$ cat config.mk
export PLATFORM = ihp-sg13g2
export DESIGN_NAME = glcd_refresh_ctrl
export DESIGN_NICKNAME = d
export VERILOG_FILES = /design/src/rtl/glcd_pkg.sv /design/src/rtl/glcd_refresh_ctrl_bus_wr.sv /design/src/rtl/glcd_refresh_ctrl.sv
export SDC_FILE = /design/constraint.sdc
export NUM_CORES = 1
export LEC_CHECK = 0
export CAP_MARGIN = 10
export CORE_MARGIN = 17
export CORE_UTILIZATION = 56
export DETAILED_ROUTE_END_ITERATION = 6
export DONT_BUFFER_PORTS = 1
export PLACE_DENSITY = 0.87
export SLEW_MARGIN = 20
export SYNTH_ARGS = -nofsm -noshare
export SYNTH_HDL_FRONTEND = slang
export SYNTH_SLANG_ARGS = --single-unit
$ cat constraint.sdc
create_clock -name clk -period 1.7 [get_ports clk]
set_clock_uncertainty 0.15 [all_clocks]
set_input_delay 0.34 -clock clk [delete_from_list [all_inputs] [get_ports clk]]
set_output_delay 0.34 -clock clk [all_outputs]
set_load 0.005 [all_outputs]
$ cat src/rtl/glcd_pkg.sv
// rtl/glcd_pkg.sv - shared constants and state types for the graphic LCD refresh controller
package glcd_pkg;

    // KS0108 instruction bytes
    localparam logic [7:0] CMD_DISP_OFF = 8'h3E;
    localparam logic [7:0] CMD_DISP_ON  = 8'h3F;
    localparam logic [7:0] CMD_START    = 8'hC0;
    localparam logic [7:0] CMD_PAGE     = 8'hB8;
    localparam logic [7:0] CMD_YADDR    = 8'h40;

    // Geometry of one controller chip
    localparam int PANEL_COLS  = 64;
    localparam int PANEL_PAGES = 8;

    typedef enum logic [3:0] {
        S_POR_LO,
        S_POR_HI,
        S_INIT_DISP,
        S_INIT_START,
        S_IDLE,
        S_PAGE,
        S_YADDR,
        S_FETCH,
        S_DATA,
        S_DISP
    } state_t;

    typedef enum logic [1:0] {
        WR_IDLE,
        WR_SETUP,
        WR_E_HI,
        WR_E_LO
    } wr_state_t;

endpackage

$ cat src/rtl/glcd_refresh_ctrl_bus_wr.sv
// rtl/glcd_refresh_ctrl_bus_wr.sv - one LCD bus write: SETUP, E_HI, E_LO
//
// Ports:
//   clk, rst_n        clock, asynchronous active-low reset
//   start             begin a write; SETUP is the following cycle
//   rs, data, cs      write attributes, sampled during the SETUP cycle
//   done              high in the last E_LO cycle; a new start may coincide
//   lcd_e/rs/data/cs  panel bus signals
module glcd_bus_wr
    import glcd_pkg::*;
#(
    parameter int NUM_CHIPS = 2,
    parameter int E_CYCLES  = 128
) (
    input  logic                 clk,
    input  logic                 rst_n,
    input  logic                 start,
    input  logic                 rs,
    input  logic [7:0]           data,
    input  logic [NUM_CHIPS-1:0] cs,
    output logic                 done,
    output logic                 lcd_e,
    output logic                 lcd_rs,
    output logic [7:0]           lcd_data,
    output logic [NUM_CHIPS-1:0] lcd_cs
);

    localparam int EW = $clog2(E_CYCLES + 1);
    localparam logic [EW-1:0] E_LAST = EW'(E_CYCLES - 1);

    wr_state_t            st, st_nxt;
    logic [EW-1:0]        cnt;
    logic                 rs_q;
    logic [7:0]           data_q;
    logic [NUM_CHIPS-1:0] cs_q;
    logic                 setup_ph;

    always_ff @(posedge clk or negedge rst_n) begin
        if (!rst_n) begin
            st     <= WR_IDLE;
            cnt    <= '0;
            rs_q   <= 1'b0;
            data_q <= 8'h00;
            cs_q   <= '0;
        end else begin
            st <= st_nxt;
            if (st == WR_E_HI || st == WR_E_LO)
                cnt <= (cnt == E_LAST) ? '0 : cnt + EW'(1);
            else
                cnt <= '0;
            // Data byte comes from a synchronous RAM whose output is only
            // valid in the SETUP cycle, so capture here rather than at start.
            if (setup_ph) begin
                rs_q   <= rs;
                data_q <= data;
                cs_q   <= cs;
            end
        end
    end

    always_comb begin
        st_nxt = st;
        case (st)
            WR_IDLE:  if (start) st_nxt = WR_SETUP;
            WR_SETUP: st_nxt = WR_E_HI;
            WR_E_HI:  if (cnt == E_LAST) st_nxt = WR_E_LO;
            WR_E_LO:  if (cnt == E_LAST) st_nxt = start ? WR_SETUP : WR_IDLE;
            default:  st_nxt = WR_IDLE;
        endcase
    end

    always_comb begin
        setup_ph = (st == WR_SETUP);
        done     = (st == WR_E_LO) && (cnt == E_LAST);
        lcd_e    = (st == WR_E_HI);
        lcd_rs   = setup_ph ? rs   : rs_q;
        lcd_data = setup_ph ? data : data_q;
        lcd_cs   = setup_ph ? cs   : cs_q;
    end

endmodule

$ cat src/rtl/glcd_refresh_ctrl.sv
// rtl/glcd_refresh_ctrl.sv - KS0108-class LCD refresh controller: POR, init, framebuffer streaming
//
// Ports:
//   clk, rst_n                 clock, asynchronous active-low reset
//   frame_start, auto_refresh  frame requests (sampled in IDLE only)
//   disp_en                    display on/off level, applied at init and frame end
//   fb_addr, fb_rd, fb_data    synchronous-read framebuffer port {chip,page,col}
//   busy, frame_done           status
//   lcd_*                      panel bus
module glcd_refresh_ctrl
    import glcd_pkg::*;
#(
    parameter int NUM_CHIPS  = 2,
    parameter int E_CYCLES   = 128,
    parameter int POR_CYCLES = 4096,
    parameter int START_LINE = 0,
    localparam int CW = (NUM_CHIPS > 1) ? $clog2(NUM_CHIPS) : 1
) (
    input  logic                 clk,
    input  logic                 rst_n,
    input  logic                 frame_start,
    input  logic                 auto_refresh,
    input  logic                 disp_en,
    output logic [CW+8:0]        fb_addr,
    output logic                 fb_rd,
    input  logic [7:0]           fb_data,
    output logic                 busy,
    output logic                 frame_done,
    output logic                 lcd_e,
    output logic                 lcd_rs,
    output logic                 lcd_rw,
    output logic [NUM_CHIPS-1:0] lcd_cs,
    output logic                 lcd_rst_n,
    output logic [7:0]           lcd_data
);

    localparam int PMAX = (E_CYCLES > POR_CYCLES) ? E_CYCLES : POR_CYCLES;
    localparam int PW   = $clog2(PMAX + 1);
    localparam logic [PW-1:0] POR_LAST  = PW'(POR_CYCLES - 1);
    localparam logic [CW-1:0] CHIP_LAST = CW'(NUM_CHIPS - 1);
    localparam logic [5:0]    COL_LAST  = 6'(PANEL_COLS - 1);
    localparam logic [2:0]    PAGE_LAST = 3'(PANEL_PAGES - 1);

    state_t               state, state_nxt;
    logic [PW-1:0]        por_cnt;
    logic [5:0]           col;
    logic [2:0]           page;
    logic [CW-1:0]        chip;
    logic                 disp_q;
    logic                 rst_q;
    logic                 wr_start, wr_done, wr_rs;
    logic [7:0]           wr_data;
    logic [NUM_CHIPS-1:0] wr_cs;
    logic                 last_byte;

    assign last_byte = (col == COL_LAST) && (page == PAGE_LAST) && (chip == CHIP_LAST);

    glcd_bus_wr #(
        .NUM_CHIPS (NUM_CHIPS),
        .E_CYCLES  (E_CYCLES)
    ) u_bus_wr (
        .clk      (clk),
        .rst_n    (rst_n),
        .start    (wr_start),
        .rs       (wr_rs),
        .data     (wr_data),
        .cs       (wr_cs),
        .done     (wr_done),
        .lcd_e    (lcd_e),
        .lcd_rs   (lcd_rs),
        .lcd_data (lcd_data),
        .lcd_cs   (lcd_cs)
    );

    always_ff @(posedge clk or negedge rst_n) begin
        if (!rst_n) state <= S_POR_LO;
        else        state <= state_nxt;
    end

    // A write is launched on the cycle that enters its state, so the bus
    // SETUP cycle coincides with the first cycle of that state.
    always_comb begin
        state_nxt = state;
        wr_start  = 1'b0;
        case (state)
            S_POR_LO: if (por_cnt == POR_LAST) state_nxt = S_POR_HI;
            S_POR_HI: if (por_cnt == POR_LAST) begin
                state_nxt = S_INIT_DISP;
                wr_start  = 1'b1;
            end
            S_INIT_DISP: if (wr_done) begin
                state_nxt = S_INIT_START;
                wr_start  = 1'b1;
            end
            S_INIT_START: if (wr_done) state_nxt = S_IDLE;
            S_IDLE: if (frame_start || auto_refresh) begin
                state_nxt = S_PAGE;
                wr_start  = 1'b1;
            end
            S_PAGE: if (wr_done) begin
                state_nxt = S_YADDR;
                wr_start  = 1'b1;
            end
            S_YADDR: if (wr_done) state_nxt = S_FETCH;
            S_FETCH: begin
                state_nxt = S_DATA;
                wr_start  = 1'b1;
            end
            S_DATA: if (wr_done) begin
                if (!last_byte) begin
                    if (col != COL_LAST) begin
                        state_nxt = S_FETCH;
                    end else begin
                        state_nxt = S_PAGE;
                        wr_start  = 1'b1;
                    end
                end else if (disp_q != disp_en) begin
                    state_nxt = S_DISP;
                    wr_start  = 1'b1;
                end else if (auto_refresh) begin
                    state_nxt = S_PAGE;
                    wr_start  = 1'b1;
                end else begin
                    state_nxt = S_IDLE;
                end
            end
            S_DISP: if (wr_done) begin
                if (auto_refresh) begin
                    state_nxt = S_PAGE;
                    wr_start  = 1'b1;
                end else begin
                    state_nxt = S_IDLE;
                end
            end
            default: state_nxt = S_POR_LO;
        endcase
    end

    always_comb begin
        fb_rd      = (state == S_FETCH);
        busy       = (state != S_IDLE);
        frame_done = (state == S_DATA) && wr_done && last_byte;
        wr_rs      = (state == S_DATA);
        wr_cs      = NUM_CHIPS'(1) << chip;
        wr_data    = 8'h00;
        case (state)
            S_INIT_DISP, S_DISP: begin
                wr_data = disp_q ? CMD_DISP_ON : CMD_DISP_OFF;
                wr_cs   = '1;
            end
            S_INIT_START: begin
                wr_data = CMD_START | {2'b00, 6'(START_LINE)};
                wr_cs   = '1;
            end
            S_PAGE:  wr_data = CMD_PAGE | {5'b00000, page};
            S_YADDR: wr_data = CMD_YADDR;
            S_DATA:  wr_data = fb_data;
            default: wr_data = 8'h00;
        endcase
    end

    always_ff @(posedge clk or negedge rst_n) begin
        if (!rst_n) begin
            por_cnt <= '0;
            col     <= '0;
            page    <= '0;
            chip    <= '0;
            disp_q  <= 1'b0;
            rst_q   <= 1'b0;
        end else begin
            if (state == S_POR_LO || state == S_POR_HI)
                por_cnt <= (por_cnt == POR_LAST) ? '0 : por_cnt + PW'(1);
            else
                por_cnt <= '0;
            if (state == S_DATA && wr_done) begin
                col <= col + 6'd1;
                if (col == COL_LAST) begin
                    page <= page + 3'd1;
                    if (page == PAGE_LAST)
                        chip <= (chip == CHIP_LAST) ? '0 : chip + CW'(1);
                end
            end
            if (wr_start && (state_nxt == S_INIT_DISP || state_nxt == S_DISP))
                disp_q <= disp_en;
            rst_q <= (state_nxt != S_POR_LO);
        end
    end

    assign fb_addr   = {chip, page, col};
    assign lcd_rw    = 1'b0;
    assign lcd_rst_n = rst_q;

endmodule

==> results of run 1 <==
==> power groups by stage <==
stage | Sequential, mW | Clock [mW] | Combinational (mW)
5_1_grt | 1.56 | 0.529 | 0.0318
4_1_cts | 1.56 | 0.480 | 0.0262
3_5_place_dp | 1.58 | 0 | 0.0260
3_3_place_gp | 1.58 | 0 | 0.0249
6_report | 1.56 | 0.471 | 0.0291
2_1_floorplan | 1.58 | 0 | 0.0244
==> stage by stage <==
| stage | setup slack, ps | TNS (ps) | utilization, % |
|---|---|---|---|
| final | 25.4 | 0 | 64.9 |
| after global routing | -46.3 | -100 | 64.9 |
| after CTS | 9.79 | 0 | 62.4 |
| after detailed placement | -5.84 | -5.84 | 59.7 |
| after global placement | 61.4 | 0 | 59.7 |
| after floorplan | 27.1 | 0 | - |
==> registers in the layout, summed over array words and instances (netlist names) <==
register         flops
lcd_rst_n            1
u_bus_wr.data_q      8
u_bus_wr.cs_q        2
chip                 1
col                  6
por_cnt             13
state                4
u_bus_wr.rs_q        1
u_bus_wr.cnt         8
disp_q               1
page                 3
u_bus_wr.st          2
==> placed cells by master (no fill, tap or decap) <==
cell type,Yosys,final
buf_2,0,7
nor3_2,1,3
or3_1,3,3
nor2_2,0,3
nand2b_1,8,8
a21oi_1,7,6
nor2b_1,9,4
nand3b_1,1,1
nand2_2,0,2
mux2_2,1,1
nor4_1,3,3
nor2_1,37,34
o21ai_1,13,13
dfrbpq_2,0,8
and4_1,1,1
and2_2,0,1
and3_1,3,3
buf_8,2,1
tielo,1,1
and2_1,7,6
and3_2,1,1
a221oi_1,4,4
and4_2,1,1
nand3_1,18,18
dfrbpq_1,50,42
a22oi_1,10,10
nor3_1,9,7
mux2_1,4,4
a21oi_2,0,1
nand4_1,7,7
xnor2_1,16,16
buf_1,12,54
a21o_1,5,5
nor2b_2,1,6
inv_1,16,22
buf_4,1,11
nand2_1,30,28
xor2_1,13,13
or2_1,2,2
==> cells by family after synthesis <==
family | share of synthesized area, %
other cells | 0.149
buf+inv | 4.86
simple gates | 25.5
xor+xnor | 8.67
compound gates | 8.48
mux | 1.91
flops | 50.5
==> layer usage <==
| layer | wire [um] | vias up |
|---|---|---|
| Metal5 | 16 | - |
| Metal3 | 3790 | 87 |
| Metal2 | 4670 | 1017 |
| Metal4 | 462 | 2 |
| Metal1 | - | 1164 |
==> cell type report <==
type                    count  share of cell area (%)
inverters                  16                    1.60
flip-flops and latches     50                    45.2
multi-input cells         215                    40.7
tie cells                   1                   0.133
clock buffers               9                    2.40
repair buffers             64                    9.32
clock inverters             6                   0.599
==> cell usage after synthesis, types with 2 or more instances <==
master / count
nor2b_1: 9
a22oi_1: 10
nor2_1: 37
nor4_1: 3
mux2_1: 4
a21oi_1: 7
a21o_1: 5
xnor2_1: 16
a221oi_1: 4
and3_1: 3
buf_8: 2
nor3_1: 9
o21ai_1: 13
nand2b_1: 8
buf_1: 12
or3_1: 3
xor2_1: 13
inv_1: 16
or2_1: 2
dfrbpq_1: 50
and2_1: 7
nand4_1: 7
nand3_1: 18
nand2_1: 30
==> worst paths after layout <==
check | slack, ps | end | cells after the start | start
setup / recovery | 30 | frame_done | 5 | u_bus_wr.st[0]$_DFFE_PN0P_
hold / removal | 50 | u_bus_wr.cnt[3]$_DFF_PN0_ | 0 | rst_n
setup reg to reg | 50 | disp_q$_DFFE_PN0P_ | 8 | u_bus_wr.st[0]$_DFFE_PN0P_
hold reg to reg | 150 | u_bus_wr.cnt[7]$_DFF_PN0_ | 1 | u_bus_wr.cnt[7]$_DFF_PN0_
max in group asynchronous | 1320 | u_bus_wr.data_q[6]$_DFF_PN0_ | 0 | rst_n
min in group clk | 80 | disp_q$_DFFE_PN0P_ | 1 | disp_en
==> timing repair <==
item / 4_1_cts / 5_1_grt
gates resized for setup: 11 / 23
hold buffers: 0 / 0
pin swaps: 3 / 15
endpoints found under the setup margin: 12 / 17
setup buffers: 5 / 18
==> impl_metrics.yaml, run 1 <==
pwr:
  power_mw: 2.06
  p_leak_nw: 210
  power_frac_comb_pct: 1.4
  p_seq_share_pct: 75.7
  p_per_area_nw_per_um2: 378
  cell_internal_pwr_mw: 1.78
  clockPowerShare_pct: 22.9
  p_sw_mw: 0.283
  p_sw_share_pct: 13.8
  irDropWorstVdd_uv: 4360
placed_design:
  globalplace.congestion: 0.498
  dpl_cell_area_um2: 5010
  dp_hpwl_mm: 6.56
  placed_cells: 324
  port_buffers: 0
yosys:
  synth_top_cell_area_share_pct: 50.5
  synth_seq_cells: 50
  yosysWarnings: 1
  synth_area_leader_cell: "dfrbpq_1"
  yosysUniqueCellTypes: 33
  synth_nets: 310
  syn-cell-area_um2: 4860
  yosys-top-cells-area: "dfrbpq_1 50%, nor2_1 5.5%, xnor2_1 4.8%"
  avgSynthCellArea_um2: 16.3
  synth_top_flop_cell: "dfrbpq_1"
  synthCells: 297
  yosysSeqAreaShare_pct: 50.5
sta:
  setup_viol: 0
  relSlewSlack_pct: 91.0
  whs_ps: 47.4
  final.period_utilization_pct: 98.5
  fmax_mhz: 597
  fanout_violations: 0
  hold_viol: 0
  tightest_slew_ps: 226
  period_needed_ps: 1670
  slew_viol_final: 0
  rsz0062_at_grt: "yes"
critical_path:
  cpMaxStageDelayCell: "dfrbpq_1"
  cp_max_fo: 7
  max_stage_delay_ps: 270
  start_kind: "flop"
  path_delay_family: "simple AND/OR/NAND/NOR gates"
  critical_path_class: "flop to output pin"
  required_ps: 1210
  crit_arrival_ps: 1180
  cp_cell_sequence: "nand3b_1, nor3_2, buf_2, nand3_1, nor2_2"
  critPathBufInv: 1
  endpoint_kind: "output pin"
clock_tree:
  cts.sinks: 50
  cts_tree: "built"
  cts_buffer_depth: 2
  clockRootBuffer: "buf_4"
  htree_levels: 3
  path_clk_slew_ps: 50
  clock_latency_ps: 240
  numCtsBuffers: 9
drt:
  dr.pass1.iters: 4
  drc: 0
  vias: 2270
  via_per_inst: 6.29
  drtAntennaViolNets: 0
  avgRoutedWirePerCell_um: 24.8
  drt_iter0_markers: 157
  wl_mm: 8.94
global_route:
  overflow: 0
  grt_pass1_vias: 2198
  busiest_layer: "Metal2"
  antenna_found_initial: 0
  grtUsagemetal2_pct: 19.5
  grt_first_pass_wirelength_mm: 13.7
  metal3_usage_pct: 11.9
  metal4_usage_pct: 0.296
  grt_max_degree: 51
  grt_use_total_pct: 7.68
floorplan:
  fp.dieH_um: 127
  rows: 24
  ios: 40
  die_x_um: 127
  taps: 0
  initial_utilization_pct: 57.8
  coreArea_um2: 8400
  die_area_um2: 16200
worst_hold_path:
  hold_path_class: "input port to async pin"
final_layout:
  multi_input_area_um2: 2220
  nFillCells: 426
  stdcell_count: 361
  fin_area_um2: 5450
  drive_gt1_share_pct: 12.7
  insertedDiodeCount: 0
  final_net_count: 370
  area_growth_pct: 12.3
  register_area_um2: 2460
run:
  cap_violations: 0
status:
  run_status: "complete, no violations"
Power figures use the tool's default switching activity.
==> inputs of run 2 (changes only) <==
--- a/config.mk
+++ b/config.mk
@@ -6,7 +6,6 @@
 export NUM_CORES = 1
 export LEC_CHECK = 0
 export CAP_MARGIN = 10
-export CORE_MARGIN = 17
 export CORE_UTILIZATION = 56
 export DETAILED_ROUTE_END_ITERATION = 6
 export DONT_BUFFER_PORTS = 1
==> impl_metrics.yaml, run 2 (synthesis results as in run 1) <==
sta:
  period_needed_ps: 1690
  final.setup.worst_slack_ps: 8.40
  fanout_violations: 0
  rsz0062_at_grt: "yes"
  hold_viol: 0
  slew_viol_final: 0
  fmax_mhz: 591
  tightest_slew_ps: 242
  relSlewSlack_pct: 90.3
  final.period_utilization_pct: 99.5
  setup_viol: 0
final_layout:
  drive_gt1_share_pct: 14.0
  regMostFlops: "por_cnt"
  fin_util_pct: 64.1
  final_cell_mix: "44 x buf_1, 39 x dfrbpq_1, 34 x nor2_1"
  largest_reg_flops: 13
  final_net_count: 360
  insertedDiodeCount: 0
  area_growth_pct: 10.9
  stdcell_count: 351
  final_common_cell: "buf_1"
  reg_top3: "por_cnt x13, u_bus_wr.cnt x8, u_bus_wr.data_q x8"
  fin_area_um2: 5390
  nFillCells: 402
run:
  cap_violations: 0
pwr:
  p_per_area_nw_per_um2: 380
  p_leak_nw: 218
  irDropWorstVdd_uv: 2890
critical_path:
  reg2reg_depth: 7
  critical_path_class: "flop to flop"
  required_ps: 1680
  crit_arrival_ps: 1670
  start_kind: "flop"
  max_stage_delay_ps: 240
  cpMaxStageDelayCell: "a221oi_1"
  cp_cell_sequence: "and4_2, and3_2, nand4_1, a221oi_1, nand4_1, a221oi_1, mux2_1"
  endpoint_kind: "flop"
  cp_max_fo: 3
global_route:
  grt_first_pass_wirelength_mm: 13.7
  antenna_found_initial: 0
  overflow: 0
  grt_max_degree: 51
  grt_pass1_vias: 2188
  grt_use_total_pct: 7.58
drt:
  via_per_inst: 6.60
  wl_mm: 9.00
  drtAntennaViolNets: 0
  vias: 2315
  avgRoutedWirePerCell_um: 25.6
  drc: 0
  dr.pass1.iters: 4
  drt_iter0_markers: 202
placed_design:
  port_buffers: 0
  dp_hpwl_mm: 6.47
  globalplace.congestion: 0.499
  placed_cells: 321
  dpl_cell_area_um2: 4990
  place_ws_ps: -7.71
floorplan:
  die_x_um: 128
  ios: 40
  die_area_um2: 16400
  fp.dieH_um: 128
  rows: 24
  coreArea_um2: 8400
  taps: 0
  initial_utilization_pct: 57.8
clock_tree:
  clock_latency_ps: 240
  cts_buffer_depth: 2
  cts.sinks: 50
  path_clk_slew_ps: 50
  cts_tree: "built"
  cts_hold_buf: 0
  numCtsBuffers: 9
  htree_levels: 3
  clockRootBuffer: "buf_4"
worst_hold_path:
  hold_path_class: "input port to async pin"
status:
  run_status: "complete, no violations"
-- run 2: timing repair --
action | in CTS | in global routing
setup endpoints to repair | 12 | 17
setup buffers | 2 | 13
gates resized for setup | 10 | 26
pin swaps | 3 | 15
-- run 2: per-stage QoR --
stage / hold WS, ps / TNS, ps / power, mW
2_1_floorplan: 119 / 0 / 1.60
6_report: 53.4 / 0 / 2.05
3_3_place_gp: 134 / 0 / 1.61
4_1_cts: 60.6 / 0 / 2.05
3_5_place_dp: 135 / -7.71 / 1.61
5_1_grt: 35.7 / -105 / 2.10
-- run 2: metal layers --
| layer | GRT usage [%] | part of all wire, % | up-vias | routed length (um) |
|---|---|---|---|---|
| Metal1 | - | - | 1145 | - |
| Metal4 | 0.438 | 6.2 | 2 | 555 |
| Metal2 | 19.7 | 52 | 1052 | 4680 |
| Metal5 | 0.0226 | 0.089 | - | 8 |
| Metal3 | 11.2 | 42 | 116 | 3760 |
-- run 2: critical path, delay by kind of cell (launching register included) --
kind             cells  cell delay, ps
AND/OR/NAND/NOR      4             630
flip-flops           1             190
AO/OA/AOI/OAI        2             430
multiplexers         1             190
-- run 2: area by class of cell --
type                       count  area, um2  share of cell area, %
clock buffer                   9        131                   2.43
multi-input combinational    215       2230                   41.5
tie                            1       7.26                  0.135
sequential                    50       2470                   45.8
timing repair buffer          54        426                   7.92
clock inverter                 6       32.7                  0.606
inverter                      16       87.1                   1.62
-- run 2: path summary, 6_finish.rpt --
path / from / to / slack, ps
max: por_cnt[4]$_DFF_PN0_ / disp_q$_DFFE_PN0P_ / 8
max reg2reg: por_cnt[4]$_DFF_PN0_ / disp_q$_DFFE_PN0P_ / 8
min: rst_n / por_cnt[11]$_DFF_PN0_ / 50
min in group clk: disp_en / disp_q$_DFFE_PN0P_ / 80
max in group asynchronous: rst_n / lcd_rst_n$_DFF_PN0_ / 1310
min reg2reg: u_bus_wr.cnt[7]$_DFF_PN0_ / u_bus_wr.cnt[7]$_DFF_PN0_ / 150
-- run 2: where the power goes --
group          total [mW]  internal (mW)  switching [mW]
Sequential           1.56           1.56         0.00155
Clock               0.458          0.206           0.252
Combinational      0.0284         0.0118          0.0166
